### src/rtl/hazard_forwarding_unit.sv
`default_nettype none
// ============================================================================
// Module   : hazard_forwarding_unit
// Purpose  : Pipeline hazard unit for the ARM pipeline, upstream of the
//            control-unit mux. Tracks EX/MEM/WB destination registers in a
//            shadow pipeline and produces the ID-stage operand forwarding
//            selects, the load-use bubble/stall controls, the IF/ID flush
//            for taken branches, and saturating stall/flush event counters.
// Ports    : clk, reset            - clock, synchronous active-high reset
//            id_*                  - ID-stage instruction description
//            cu_nop_select         - 1 = control mux emits an all-zero bubble
//            pc_load_enable,
//            ifid_load_enable      - PC and IF/ID register load enables
//            ifid_flush            - IF/ID register cleared next edge
//            fwd_a/b/c_sel         - Rn/Rm/Rd source: 00 RF, 01 EX, 10 MEM, 11 WB
//            stall_count,
//            flush_count           - saturating performance counters
// Revision : 1.0 - initial release
// ============================================================================
module hazard_forwarding_unit #(
  parameter int REG_W = 4,
  parameter int CNT_W = 16
) (
  input  logic             clk,
  input  logic             reset,
  input  logic             id_valid,
  input  logic [REG_W-1:0] id_rn,
  input  logic [REG_W-1:0] id_rm,
  input  logic [REG_W-1:0] id_rd,
  input  logic             id_uses_rn,
  input  logic             id_uses_rm,
  input  logic             id_uses_rd,
  input  logic             id_reg_write,
  input  logic             id_mem_read,
  input  logic             id_branch_taken,
  output logic             cu_nop_select,
  output logic             pc_load_enable,
  output logic             ifid_load_enable,
  output logic             ifid_flush,
  output logic [1:0]       fwd_a_sel,
  output logic [1:0]       fwd_b_sel,
  output logic [1:0]       fwd_c_sel,
  output logic [CNT_W-1:0] stall_count,
  output logic [CNT_W-1:0] flush_count
);

  // The highest register specifier is the PC; it never forwards or hazards.
  localparam logic [REG_W-1:0] PC_REG  = '1;
  localparam logic [CNT_W-1:0] CNT_MAX = '1;

  typedef enum logic [0:0] {
    ST_RUN  = 1'b0,
    ST_HOLD = 1'b1
  } state_t;

  state_t state_q, state_d;

  // Shadow pipeline entries (MEM/WB do not need the load flag).
  logic             ex_valid_q,  ex_valid_d;
  logic [REG_W-1:0] ex_rd_q,     ex_rd_d;
  logic             ex_rw_q,     ex_rw_d;
  logic             ex_load_q,   ex_load_d;
  logic             mem_valid_q, mem_valid_d;
  logic [REG_W-1:0] mem_rd_q,    mem_rd_d;
  logic             mem_rw_q,    mem_rw_d;
  logic             wb_valid_q,  wb_valid_d;
  logic [REG_W-1:0] wb_rd_q,     wb_rd_d;
  logic             wb_rw_q,     wb_rw_d;

  logic [CNT_W-1:0] stall_cnt_q, stall_cnt_d;
  logic [CNT_W-1:0] flush_cnt_q, flush_cnt_d;

  function automatic logic targets(input logic v, input logic rw,
                                   input logic [REG_W-1:0] rd,
                                   input logic [REG_W-1:0] r);
    return v & rw & (rd == r) & (r != PC_REG);
  endfunction

  // Per-operand hit vectors, bit 0 = EX, bit 1 = MEM, bit 2 = WB.
  logic [2:0] hit_a, hit_b, hit_c;
  assign hit_a = {targets(wb_valid_q, wb_rw_q, wb_rd_q, id_rn),
                  targets(mem_valid_q, mem_rw_q, mem_rd_q, id_rn),
                  targets(ex_valid_q, ex_rw_q, ex_rd_q, id_rn)};
  assign hit_b = {targets(wb_valid_q, wb_rw_q, wb_rd_q, id_rm),
                  targets(mem_valid_q, mem_rw_q, mem_rd_q, id_rm),
                  targets(ex_valid_q, ex_rw_q, ex_rd_q, id_rm)};
  assign hit_c = {targets(wb_valid_q, wb_rw_q, wb_rd_q, id_rd),
                  targets(mem_valid_q, mem_rw_q, mem_rd_q, id_rd),
                  targets(ex_valid_q, ex_rw_q, ex_rd_q, id_rd)};

  // Youngest producer wins: EX over MEM over WB.
  function automatic logic [1:0] pick(input logic [2:0] hit, input logic used);
    logic [1:0] sel;
    sel = 2'b00;
    if (used) begin
      if (hit[0])      sel = 2'b01;
      else if (hit[1]) sel = 2'b10;
      else if (hit[2]) sel = 2'b11;
    end
    return sel;
  endfunction

  logic load_use;
  logic stall;
  logic flush;

  always_comb begin
    load_use = id_valid & ex_load_q &
               ((id_uses_rn & hit_a[0]) |
                (id_uses_rm & hit_b[0]) |
                (id_uses_rd & hit_c[0]));
    // In HOLD the load has already moved to MEM, so a re-detected stall is spurious.
    stall = (state_q == ST_RUN) & load_use;
    flush = id_valid & id_branch_taken & ~stall;

    cu_nop_select    = stall;
    pc_load_enable   = ~stall;
    ifid_load_enable = ~stall;
    ifid_flush       = flush;
    fwd_a_sel        = pick(hit_a, id_valid & id_uses_rn);
    fwd_b_sel        = pick(hit_b, id_valid & id_uses_rm);
    fwd_c_sel        = pick(hit_c, id_valid & id_uses_rd);
    if (reset) begin
      cu_nop_select    = 1'b1;
      pc_load_enable   = 1'b0;
      ifid_load_enable = 1'b0;
      ifid_flush       = 1'b1;
      fwd_a_sel        = 2'b00;
      fwd_b_sel        = 2'b00;
      fwd_c_sel        = 2'b00;
    end

    state_d = state_q;
    case (state_q)
      ST_RUN:  if (stall) state_d = ST_HOLD;
      ST_HOLD: state_d = ST_RUN;
      default: state_d = ST_RUN;
    endcase

    wb_valid_d  = mem_valid_q;
    wb_rd_d     = mem_rd_q;
    wb_rw_d     = mem_rw_q;
    mem_valid_d = ex_valid_q;
    mem_rd_d    = ex_rd_q;
    mem_rw_d    = ex_rw_q;
    // A stalled ID instruction is re-presented next cycle, so EX takes a bubble.
    ex_valid_d  = id_valid & ~stall;
    ex_rd_d     = id_rd;
    ex_rw_d     = id_reg_write;
    ex_load_d   = id_mem_read;

    stall_cnt_d = stall_cnt_q;
    flush_cnt_d = flush_cnt_q;
    if (stall && stall_cnt_q != CNT_MAX) stall_cnt_d = stall_cnt_q + 1'b1;
    if (flush && flush_cnt_q != CNT_MAX) flush_cnt_d = flush_cnt_q + 1'b1;
  end

  always_ff @(posedge clk) begin
    if (reset) begin
      state_q     <= ST_RUN;
      ex_valid_q  <= 1'b0;
      ex_rd_q     <= '0;
      ex_rw_q     <= 1'b0;
      ex_load_q   <= 1'b0;
      mem_valid_q <= 1'b0;
      mem_rd_q    <= '0;
      mem_rw_q    <= 1'b0;
      wb_valid_q  <= 1'b0;
      wb_rd_q     <= '0;
      wb_rw_q     <= 1'b0;
      stall_cnt_q <= '0;
      flush_cnt_q <= '0;
    end else begin
      state_q     <= state_d;
      ex_valid_q  <= ex_valid_d;
      ex_rd_q     <= ex_rd_d;
      ex_rw_q     <= ex_rw_d;
      ex_load_q   <= ex_load_d;
      mem_valid_q <= mem_valid_d;
      mem_rd_q    <= mem_rd_d;
      mem_rw_q    <= mem_rw_d;
      wb_valid_q  <= wb_valid_d;
      wb_rd_q     <= wb_rd_d;
      wb_rw_q     <= wb_rw_d;
      stall_cnt_q <= stall_cnt_d;
      flush_cnt_q <= flush_cnt_d;
    end
  end

  assign stall_count = stall_cnt_q;
  assign flush_count = flush_cnt_q;

endmodule
`default_nettype wire
### config.mk
export PLATFORM = asap7
export DESIGN_NAME = hazard_forwarding_unit
export DESIGN_NICKNAME = d
export VERILOG_FILES = /design/src/rtl/hazard_forwarding_unit.sv
export SDC_FILE = /design/constraint.sdc
export NUM_CORES = 1
export LEC_CHECK = 0
export BUFFER_PORTS_ARGS = -buffer_cell BUFx2_ASAP7_75t_R
export CAP_MARGIN = 20
export CORE_MARGIN = 1
export CORE_UTILIZATION = 45
export CORNER = BC
export CTS_CLUSTER_DIAMETER = 8
export DETAILED_ROUTE_END_ITERATION = 7
export MAX_ROUTING_LAYER = M5
export PLACE_DENSITY = 0.71
export SYNTH_ARGS = -nofsm -noshare
export SYNTH_HDL_FRONTEND = slang
export SYNTH_SLANG_ARGS = --single-unit
### constraint.sdc
# times in ps, capacitances in fF
create_clock -name clk -period 435 [get_ports clk]
set_clock_uncertainty 20 [all_clocks]
set_input_delay 130.5 -clock clk [delete_from_list [all_inputs] [get_ports clk]]
set_output_delay 130.5 -clock clk [all_outputs]
set_load 2 [all_outputs]
Word level (Yosys, flattened, before mapping) --
Index checks and enable logic that the tools add are counted.
Storage, ports and cells: input bits 21, register bits 52, logic and storage cells 88, output and inout port bits 42
Operators by class: reduce and logical (&&, ||, !) cells 2, bitwise operators 37, multiplexer cells 20, add/sub/neg operators 2, eq/ne operators 14
Operator list (count):
- $eq 4x4->1 | 9
- $and 1x1->1 | 33
- $add 16x1->16 const B | 2
- $ne 16x16->1 const B | 2
- $mux 2 | 15
- $ne 4x4->1 const B | 3
- $mux 1 | 4
- $logic_and 1x1->1 | 2
- $not 1->1 | 2
- $or 1x1->1 | 2
- $pmux 1 s2 | 1

Logic depth before layout (Yosys ltp) --
Gate-level depths: netlist of run 1.
depth after elaboration 11, depth in mapped cells 9, gate-level depth less buffers 7

Least setup slack after synthesis of run 1 --
OpenSTA, ideal clock, no wires.
path type input-to-output, start in id_rd[1], end out pc_load_enable, data required time 284.5 ps, setup slack -22.3 ps, stages on the path 8, buffers on the path 3, data arrival time 306.8 ps, path through BUFx2 -> AND2x2 -> OR5x1 -> NOR3x1 -> OA31x2 -> BUFx6f -> NOR2x1 -> BUFx2
Between the ends: longest elaborated chain between the ends 9, elaborated cells on any way between the ends 10, those cells by class eq/ne (2); mux (1); bitwise (7)
RTL lines:
- start, declared | line 29 | input logic [REG_W-1:0] id_rd,
- $eq 4x4->1 | line 76 | return v & rw & (rd == r) & (r != PC_REG);
- $and 1x1->1 | line 76
- $and 1x1->1 (*) | line 76
- $and 1x1->1 (*) | line 111 | (id_uses_rd & hit_c[0]));
- $or 1x1->1 (*) | line 110 | (id_uses_rm & hit_b[0]) |
- $and 1x1->1 (*) | line 108 | load_use = id_valid & ex_load_q &
- $and 1x1->1 (*) | line 113 | stall = (state_q == ST_RUN) & load_use;
- $not 1->1 (*)
- $mux 1 (*)
- end, declared | line 37 | output logic pc_load_enable,
Mark *: on every way between the ends. The rest lies on a longest branch, timed or not.

Worst setup path after layout of run 1 --
start in id_rm[1], end out fwd_b_sel[0]
Between the ends: longest elaborated chain between the ends 8, elaborated cells on any way between the ends 15, those cells by class eq/ne (4); mux (5); bitwise (6)
RTL lines:
- start, declared | line 28 | input logic [REG_W-1:0] id_rm,
- $eq 4x4->1 | line 76
- $and 1x1->1 (2 in series) | line 76
- $mux 2 | line 98 | else if (hit[2]) sel = 2'b11;
- $mux 2 | line 97 | else if (hit[1]) sel = 2'b10;
- $mux 2 (*) | line 96 | if (hit[0]) sel = 2'b01;
- $mux 2 (*) | line 95 | if (used) begin
- $mux 2 (*) | line 123 | if (reset) begin
- end, declared | line 41 | output logic [1:0] fwd_b_sel,
Marks and branches as above.

==> results of run 1 <==
kinds of logic (layout without fill, tap and decap cells):
kind of cell | count (synthesis) | in the layout | synth area share (%)
simple gates | 133 | 133 | 29.0
compound gates | 66 | 66 | 18.4
buf+inv | 64 | 139 | 8.04
flops | 52 | 52 | 34.6
xor+xnor | 27 | 27 | 10.0
worst min-delay path by stage:
stage               cells past startpoint  slack (ps)               to       startpoint
floorplan                               1          15       wb_valid_q      mem_valid_q
global placement                        1          15       wb_valid_q      mem_valid_q
detailed placement                      1          16       wb_valid_q      mem_valid_q
CTS                                     1          16  stall_count[14]  stall_count[15]
global route                            1          17  stall_count[14]  stall_count[15]
finish                                  1          16  stall_count[14]  stall_count[15]
flip-flops by register name, indices dropped and copies added (netlist names), 4 cells and up:
| signal | flops |
|---|---|
| stall_count | 16 |
| wb_rd_q | 4 |
| mem_rd_q | 4 |
| ex_rd_q | 4 |
| flush_count | 16 |
worst max-delay path: cells and delay by family:
kind	cells	cell delay [ps]
AND/OR/NAND/NOR	3	66
buffers and inverters	3	37
XOR/XNOR	1	23
AO/OA/AOI/OAI	1	21
area by class of cell:
cell class / instances / area share, %
inverters: 44 / 3.66
multi-input cells: 226 / 47.7
repair buffers: 87 / 13.5
well taps: 72 / 3.97
flip-flops and latches: 52 / 28.7
clock buffers: 7 / 2.34
clock inverters: 1 / 0.193
cells in the mapped netlist, drive strengths merged (2+ instances only):
cell / n / area share, %
DFFHQN: 52 / 35
INV: 44 / 4.4
NOR2: 33 / 6.6
XNOR2: 22 / 8.2
AND2: 21 / 4.3
BUF: 20 / 3.7
OAI21: 17 / 4.5
AND3: 14 / 2.8
OA211: 14 / 3.7
OR3: 12 / 2.4
OR2: 11 / 2.3
NAND2: 10 / 2.0
AND4: 9 / 2.2
OR4: 9 / 2.1
AO21: 8 / 1.6
OA21: 8 / 1.9
OR5: 8 / 2.1
AOI21: 5 / 1.3
XOR2: 5 / 1.8
AND5: 3 / 1.2
NOR3: 3 / 1.1
AO221: 2 / 0.66
AOI211: 2 / 0.80
AOI22: 2 / 0.66
OA22: 2 / 0.66
OA31: 2 / 1.0
placed cells by master, fill, tap and decap left out, types with 4 or more instances in the layout:
cell type | synthesis | layout
AND2x2 | 20 | 20
AND3x1 | 14 | 14
AND4x1 | 7 | 7
AO21x1 | 8 | 8
AOI21x1 | 5 | 5
BUFx2 | 18 | 60
BUFx3 | 0 | 26
BUFx6f | 2 | 5
DFFHQNx1 | 52 | 52
INVx1 | 44 | 43
NAND2x1 | 10 | 10
NOR2x1 | 33 | 32
OA211x2 | 14 | 14
OA21x2 | 8 | 8
OAI21x1 | 17 | 17
OR2x2 | 10 | 10
OR3x1 | 12 | 12
OR4x1 | 8 | 8
OR5x1 | 8 | 8
XNOR2x1 | 4 | 4
XNOR2x2 | 18 | 18
XOR2x2 | 5 | 5
routing by layer:
layer / GRT usage, % / vias up / wire [um]
M7: - / - / 0
M6: - / 0 / 0
M5: 2.17 / 0 / 30
M4: 2.09 / 34 / 61
M3: 14.8 / 148 / 396
M2: 16.5 / 1678 / 330
M1: - / 1299 / -
repair_timing:
action / CTS / global route
resized for setup: 0 / 13
setup buffers: 0 / 3
hold endpoints to repair: 0 / 0
endpoints found under the setup margin: 5 / 5
pin swaps: 2 / 10
power by group:
group | switching, mW | internal, mW | leakage, nW
sequential | 0.00532 | 0.182 | 8.52
clock | 0.0637 | 0.0796 | 1.21
combinational | 0.0217 | 0.0270 | 24.2
total | 0.0907 | 0.289 | 33.9
==> impl_results.md, run 1 <==
* FF-to-FF Start: ex_rd_q[1]
* FF-to-FF End: stall_count[5]
* Total leakage power at 33.9 nW
* Min cycle time layout at 430 ps
* Worst slew margin at 76.9%
* Storage element area at 15.2 um2
* Buffers on Ports at 62
* DP Wirelength at 654 um
* F_max at 2.33 GHz
* Final core utilization at 55.4%
* Worst IR drop on VDD at 2.77 mV
* Distinct cell type count after synthesis at 37
* Routed WL at 819 um
* Die Footprint at 141 um2
* Pre-CTS WS at -6.04 ps
* Die Wd at 11.9 um
* Antenna fix cells at 0
* Placed Area at 51.1 um2
* Global Route Usage Sum at 9.52%
* Worst r2r path cells at 9
* Hold Buf Count CTS at 0
* Vias in the first global route at 3130
* Fill count at 520
* Cell Area, Synth at 43.9 um2
* Endpoints failing setup at 0
* Crit path from: id_rm[1]
* Slew Limit Fails at 0
* Slowest stage delay, CP at 37 ps
* Crit-path slowest cell: OR5x1
* WHS at 16.3 ps
* Crit-path cells: BUFx6f -> BUFx6f -> XNOR2x2 -> OR5x1 -> OR2x2 -> AND4x1 -> OA211x2 -> BUFx3
* Unrepaired setup endpoints after global routing: false
* CP Data Required Time at 285 ps
* CP Class: input pin to output pin
* Routed Antenna Nets at 0
* Max cap viols at 0
* Syn nets at 363
* Design area at 52.9 um2
* FF+latch count, synth at 52
* Root buffer cell: BUFx2
* Syn avg cell area at 0.128 um2
* Via-to-Cell Ratio at 6.46
* CTS tree: done
* Chip Height at 11.9 um
* Fin cells at 489
* Slew @ Worst Pin at 74.0 ps
* Final Hold Viols at 0
* Crit path capture type: output pin
* Main synth FF type: DFFHQNx1
* Layout Nets at 437
* Synthesized instance count at 342
* Core ar. at 95.5 um2
* Arr. time, crit path at 279 ps
* Share of cells above drive strength 1 at 44.1%
* H-tree depth at 2
* Worst setup SP type: input pin
* Max Buffers Root-to-Sink at 2
* R2R setup slack at 126 ps
* Reg clk slew, reported paths at 39 ps
* Final worst path period share at 98.8%
* Via count at 3159
* Final Power at 380 uW
* Worst-skew pair later-pin latency at 44 ps
* Cell mode on critical path: BUFx6f
* Ys async rst share at 0%
* CP Capture Point: fwd_b_sel[0]
* Placed Instances at 478
* First-pass GRT wire length at 1.34 mm
* Multi-input gate area at 25.3 um2
* Largest net degree at the start of global routing at 36
* Worst Setup Slack, final at 5.05 ps
* Synth warn at 1
* Setup TNS at 0 ps
* Initial Util at 45.9%
* Routability cong. at 0.645
* FP Rows at 36
* Num ports at 63
* Synth-to-layout area growth at 20.6%
* WL/cell at 1.67 um
* DRT iter0 DRCs at 75
* TritonCTS Sinks at 52
* Status: finished, final reports clean
* Cell area power density at 7170 nW/um2
* Worst hold path type: register to register
* Residual DRC at 0
* GRT overflow at 0
* Max Fanout on Critical Path at 5
* Seq/Total Area, Yosys at 34.6%
* First drt pass iteration count at 4
* Num CTS Buffers at 5
Note: power is estimated with default switching activity, not from simulation.
==> inputs of run 2 (changes only) <==
--- a/config.mk
+++ b/config.mk
@@ -14,5 +14,5 @@
 export DETAILED_ROUTE_END_ITERATION = 7
 export MAX_ROUTING_LAYER = M5
-export PLACE_DENSITY = 0.71
+export PLACE_DENSITY = 0.8
 export SYNTH_ARGS = -nofsm -noshare
 export SYNTH_HDL_FRONTEND = slang
==> constraint.sdc (replaced) <==
# times in ps, capacitances in fF
create_clock -name clk -period 435 [get_ports clk]
set_clock_uncertainty 20 [all_clocks]
set_input_delay 43.5 -clock clk [delete_from_list [all_inputs] [get_ports clk]]
set_output_delay 43.5 -clock clk [all_outputs]
set_load 2 [all_outputs]
==> impl_results.md, run 2 (synthesized netlist as in run 1, its figures left out) <==
* Status: finished, final reports clean
* Reg clk slew, reported paths at 35 ps (-4 ps)
* Vias in the first global route at 3059 (-2.3%)
* Reg power frac at 52.8% (+3.4 points)
* FF-to-FF End: flush_count[12]
* F_max at 2.88 GHz (+24%)
* Slowest stage delay, CP at 61 ps (+24 ps)
* Unrepaired setup endpoints after global routing: false
* Layout Nets at 420 (-3.9%)
* Root buffer cell: BUFx2
* Worst Setup Slack, final at 87.8 ps (+82.7 ps)
* Slew @ Worst Pin at 126 ps (+51.8 ps)
* Crit-path slowest cell: DFFHQNx1
* GRT overflow at 0 (unchanged)
* Worst setup SP type: register
* Worst slew margin at 60.7% (-16 points)
* Buffers on Ports at 62 (unchanged)
* Via count at 3164 (+0.16%)
* Slew Limit Fails at 0 (unchanged)
* FP Rows at 36 (unchanged)
* Arr. time, crit path at 284 ps (+4 ps)
* Crit path capture type: output pin
* Combinational power share at 12.2% (-0.6 points)
* DP Wirelength at 626 um (-4.4%)
* Storage element area at 15.2 um2 (unchanged)
* Endpoints failing setup at 0 (unchanged)
* Multi-input gate area at 25.2 um2 (-0.23%)
* Global Route Usage Sum at 9.40% (-0.12 points)
* First-pass GRT wire length at 1.34 mm (+0.37%)
* Core ar. at 95.5 um2 (unchanged)
* Crit-path cells: XNOR2x2 -> OR5x1 -> NOR3x1 -> OA31x2 -> NOR2x1 -> INVx1 -> BUFx2
* H-tree depth at 2 (unchanged)
* Clk pwr share at 35.1% (-2.7 points)
* CP Data Required Time at 372 ps (+87 ps)
* Worst IR drop on VDD at 2.32 mV (-16%)
* Max cap viols at 0 (unchanged)
* CTS tree: done
* Die Wd at 11.9 um (unchanged)
* Num ports at 63 (unchanged)
* Fill count at 498 (-4.2%)
* CP Class: register to output pin
* Commonest non-fill, non-tap cell in the layout: BUFx2
* Share of cells above drive strength 1 at 41.3% (-2.9 points)
* Total leakage power at 31.4 nW (-7.5%)
* Cells on Worst Hold Path at 3 (+2)
* Worst hold path type: input pin to register
* Max Buffers Root-to-Sink at 2 (unchanged)
* Min cycle time layout at 347 ps (-82.7 ps)
* Cts repair resizes at 0 (unchanged)
* P_sw at 87.0 uW (-4.1%)
* Initial Util at 45.9% (unchanged)
* Worst r2r path cells at 7 (-2)
* Sw frac at 24.5% (+0.59 points)
* Largest net degree at the start of global routing at 36 (unchanged)
* Residual DRC at 0 (unchanged)
* TritonCTS Sinks at 52 (unchanged)
* Setup TNS at 0 ps (unchanged)
* Die Footprint at 141 um2 (unchanged)
* Routed WL at 817 um (-0.24%)
* First drt pass iteration count at 3 (-1)
* Pre-CTS WS at 136 ps (+142 ps)
* Hold Path End: ex_rw_q
* Chip Height at 11.9 um (unchanged)
* Via-to-Cell Ratio at 6.70 (+3.8%)
* Max Fanout on Critical Path at 17 (+12)
* WL/cell at 1.73 um (+3.3%)
* Antenna fix cells at 0 (unchanged)
* Worst Min Path Start: id_reg_write
* Worst-skew pair later-pin latency at 45 ps (about the same)
* Most frequent cells in the layout: BUFx2, DFFHQNx1, INVx1, NOR2x1, AND2x2
* Internal power at 268 uW (-7.1%)
* Final worst path period share at 79.8% (-19 points)
* FF-to-FF Start: flush_count[0]
* Routed Antenna Nets at 0 (unchanged)
* Routability cong. at 0.566 (-12%)
* DRT iter0 DRCs at 92 (+23%)
* Synth-to-layout area growth at 15.3%
* Final Hold Viols at 0 (unchanged)
* Cell area power density at 7020 nW/um2 (-2.1%)
* Num CTS Buffers at 5 (unchanged)
* R2R setup slack at 134 ps (+8 ps)
run 2: metal layers:
| metal | vias to the layer above | track usage, % | wire (um) |
|---|---|---|---|
| M1 | 1263 | - | - |
| M2 | 1713 | 16.5 | 331 |
| M3 | 151 | 14.4 | 388 |
| M4 | 37 | 2.12 | 65 |
| M5 | 0 | 2.08 | 32 |
| M6 | 0 | - | 0 |
| M7 | - | - | 0 |
run 2: how the worst max path moves through the flow:
stage | startpoint | end | cells past startpoint
2_1_floorplan | id_rd[1] | pc_load_enable | 8
3_3_place_gp | id_rd[3] | cu_nop_select | 8
3_5_place_dp | flush_count[0] | flush_count[12] | 7
4_1_cts | ex_rd_q[3] | cu_nop_select | 7
5_1_grt | ex_rd_q[3] | cu_nop_select | 7
6_report | ex_rd_q[3] | cu_nop_select | 7
run 2: area by class of cell:
type,count,share of cell area (%)
clock buffers,7,2.05
clock inverters,1,0.144
inverters,44,3.80
multi-input cells,226,49.8
flip-flops and latches,52,30.0
well taps,72,4.15
repair buffers,70,10.1
run 2: power by group through the flow:
| stage | Combinational (mW) | Sequential, mW | Clock [mW] |
|---|---|---|---|
| final | 0.0433 | 0.187 | 0.125 |
| after global routing | 0.0450 | 0.188 | 0.130 |
| after CTS | 0.0434 | 0.187 | 0.125 |
| after detailed placement | 0.0419 | 0.194 | 0 |
| after global placement | 0.0414 | 0.194 | 0 |
| after floorplan | 0.0351 | 0.192 | 0 |
run 2: per-stage QoR:
step	hold WS (ps)	util [%]	power, mW	instances	instance area [um2]
6_report	2.06	53.0	0.355	472	50.6
5_1_grt	0.142	53.0	0.363	472	50.6
4_1_cts	1.52	53.0	0.356	472	50.6
3_5_place_dp	16.7	51.3	0.236	457	49.0
3_3_place_gp	16.5	51.3	0.236	457	49.0
2_1_floorplan	14.8	-	0.227	342	43.9
run 2: timing repair:
item,4_1_cts,5_1_grt
endpoints found under the hold margin,7,0
setup buffers,0,0
hold buffers,7,0
run 2: worst max-delay path: cells and delay by family, from the launching register on:
kind	cells	cell delay (ps)
simple gates	3	74
flops	1	61
compound gates	1	44
xor+xnor	1	31
buf+inv	2	26
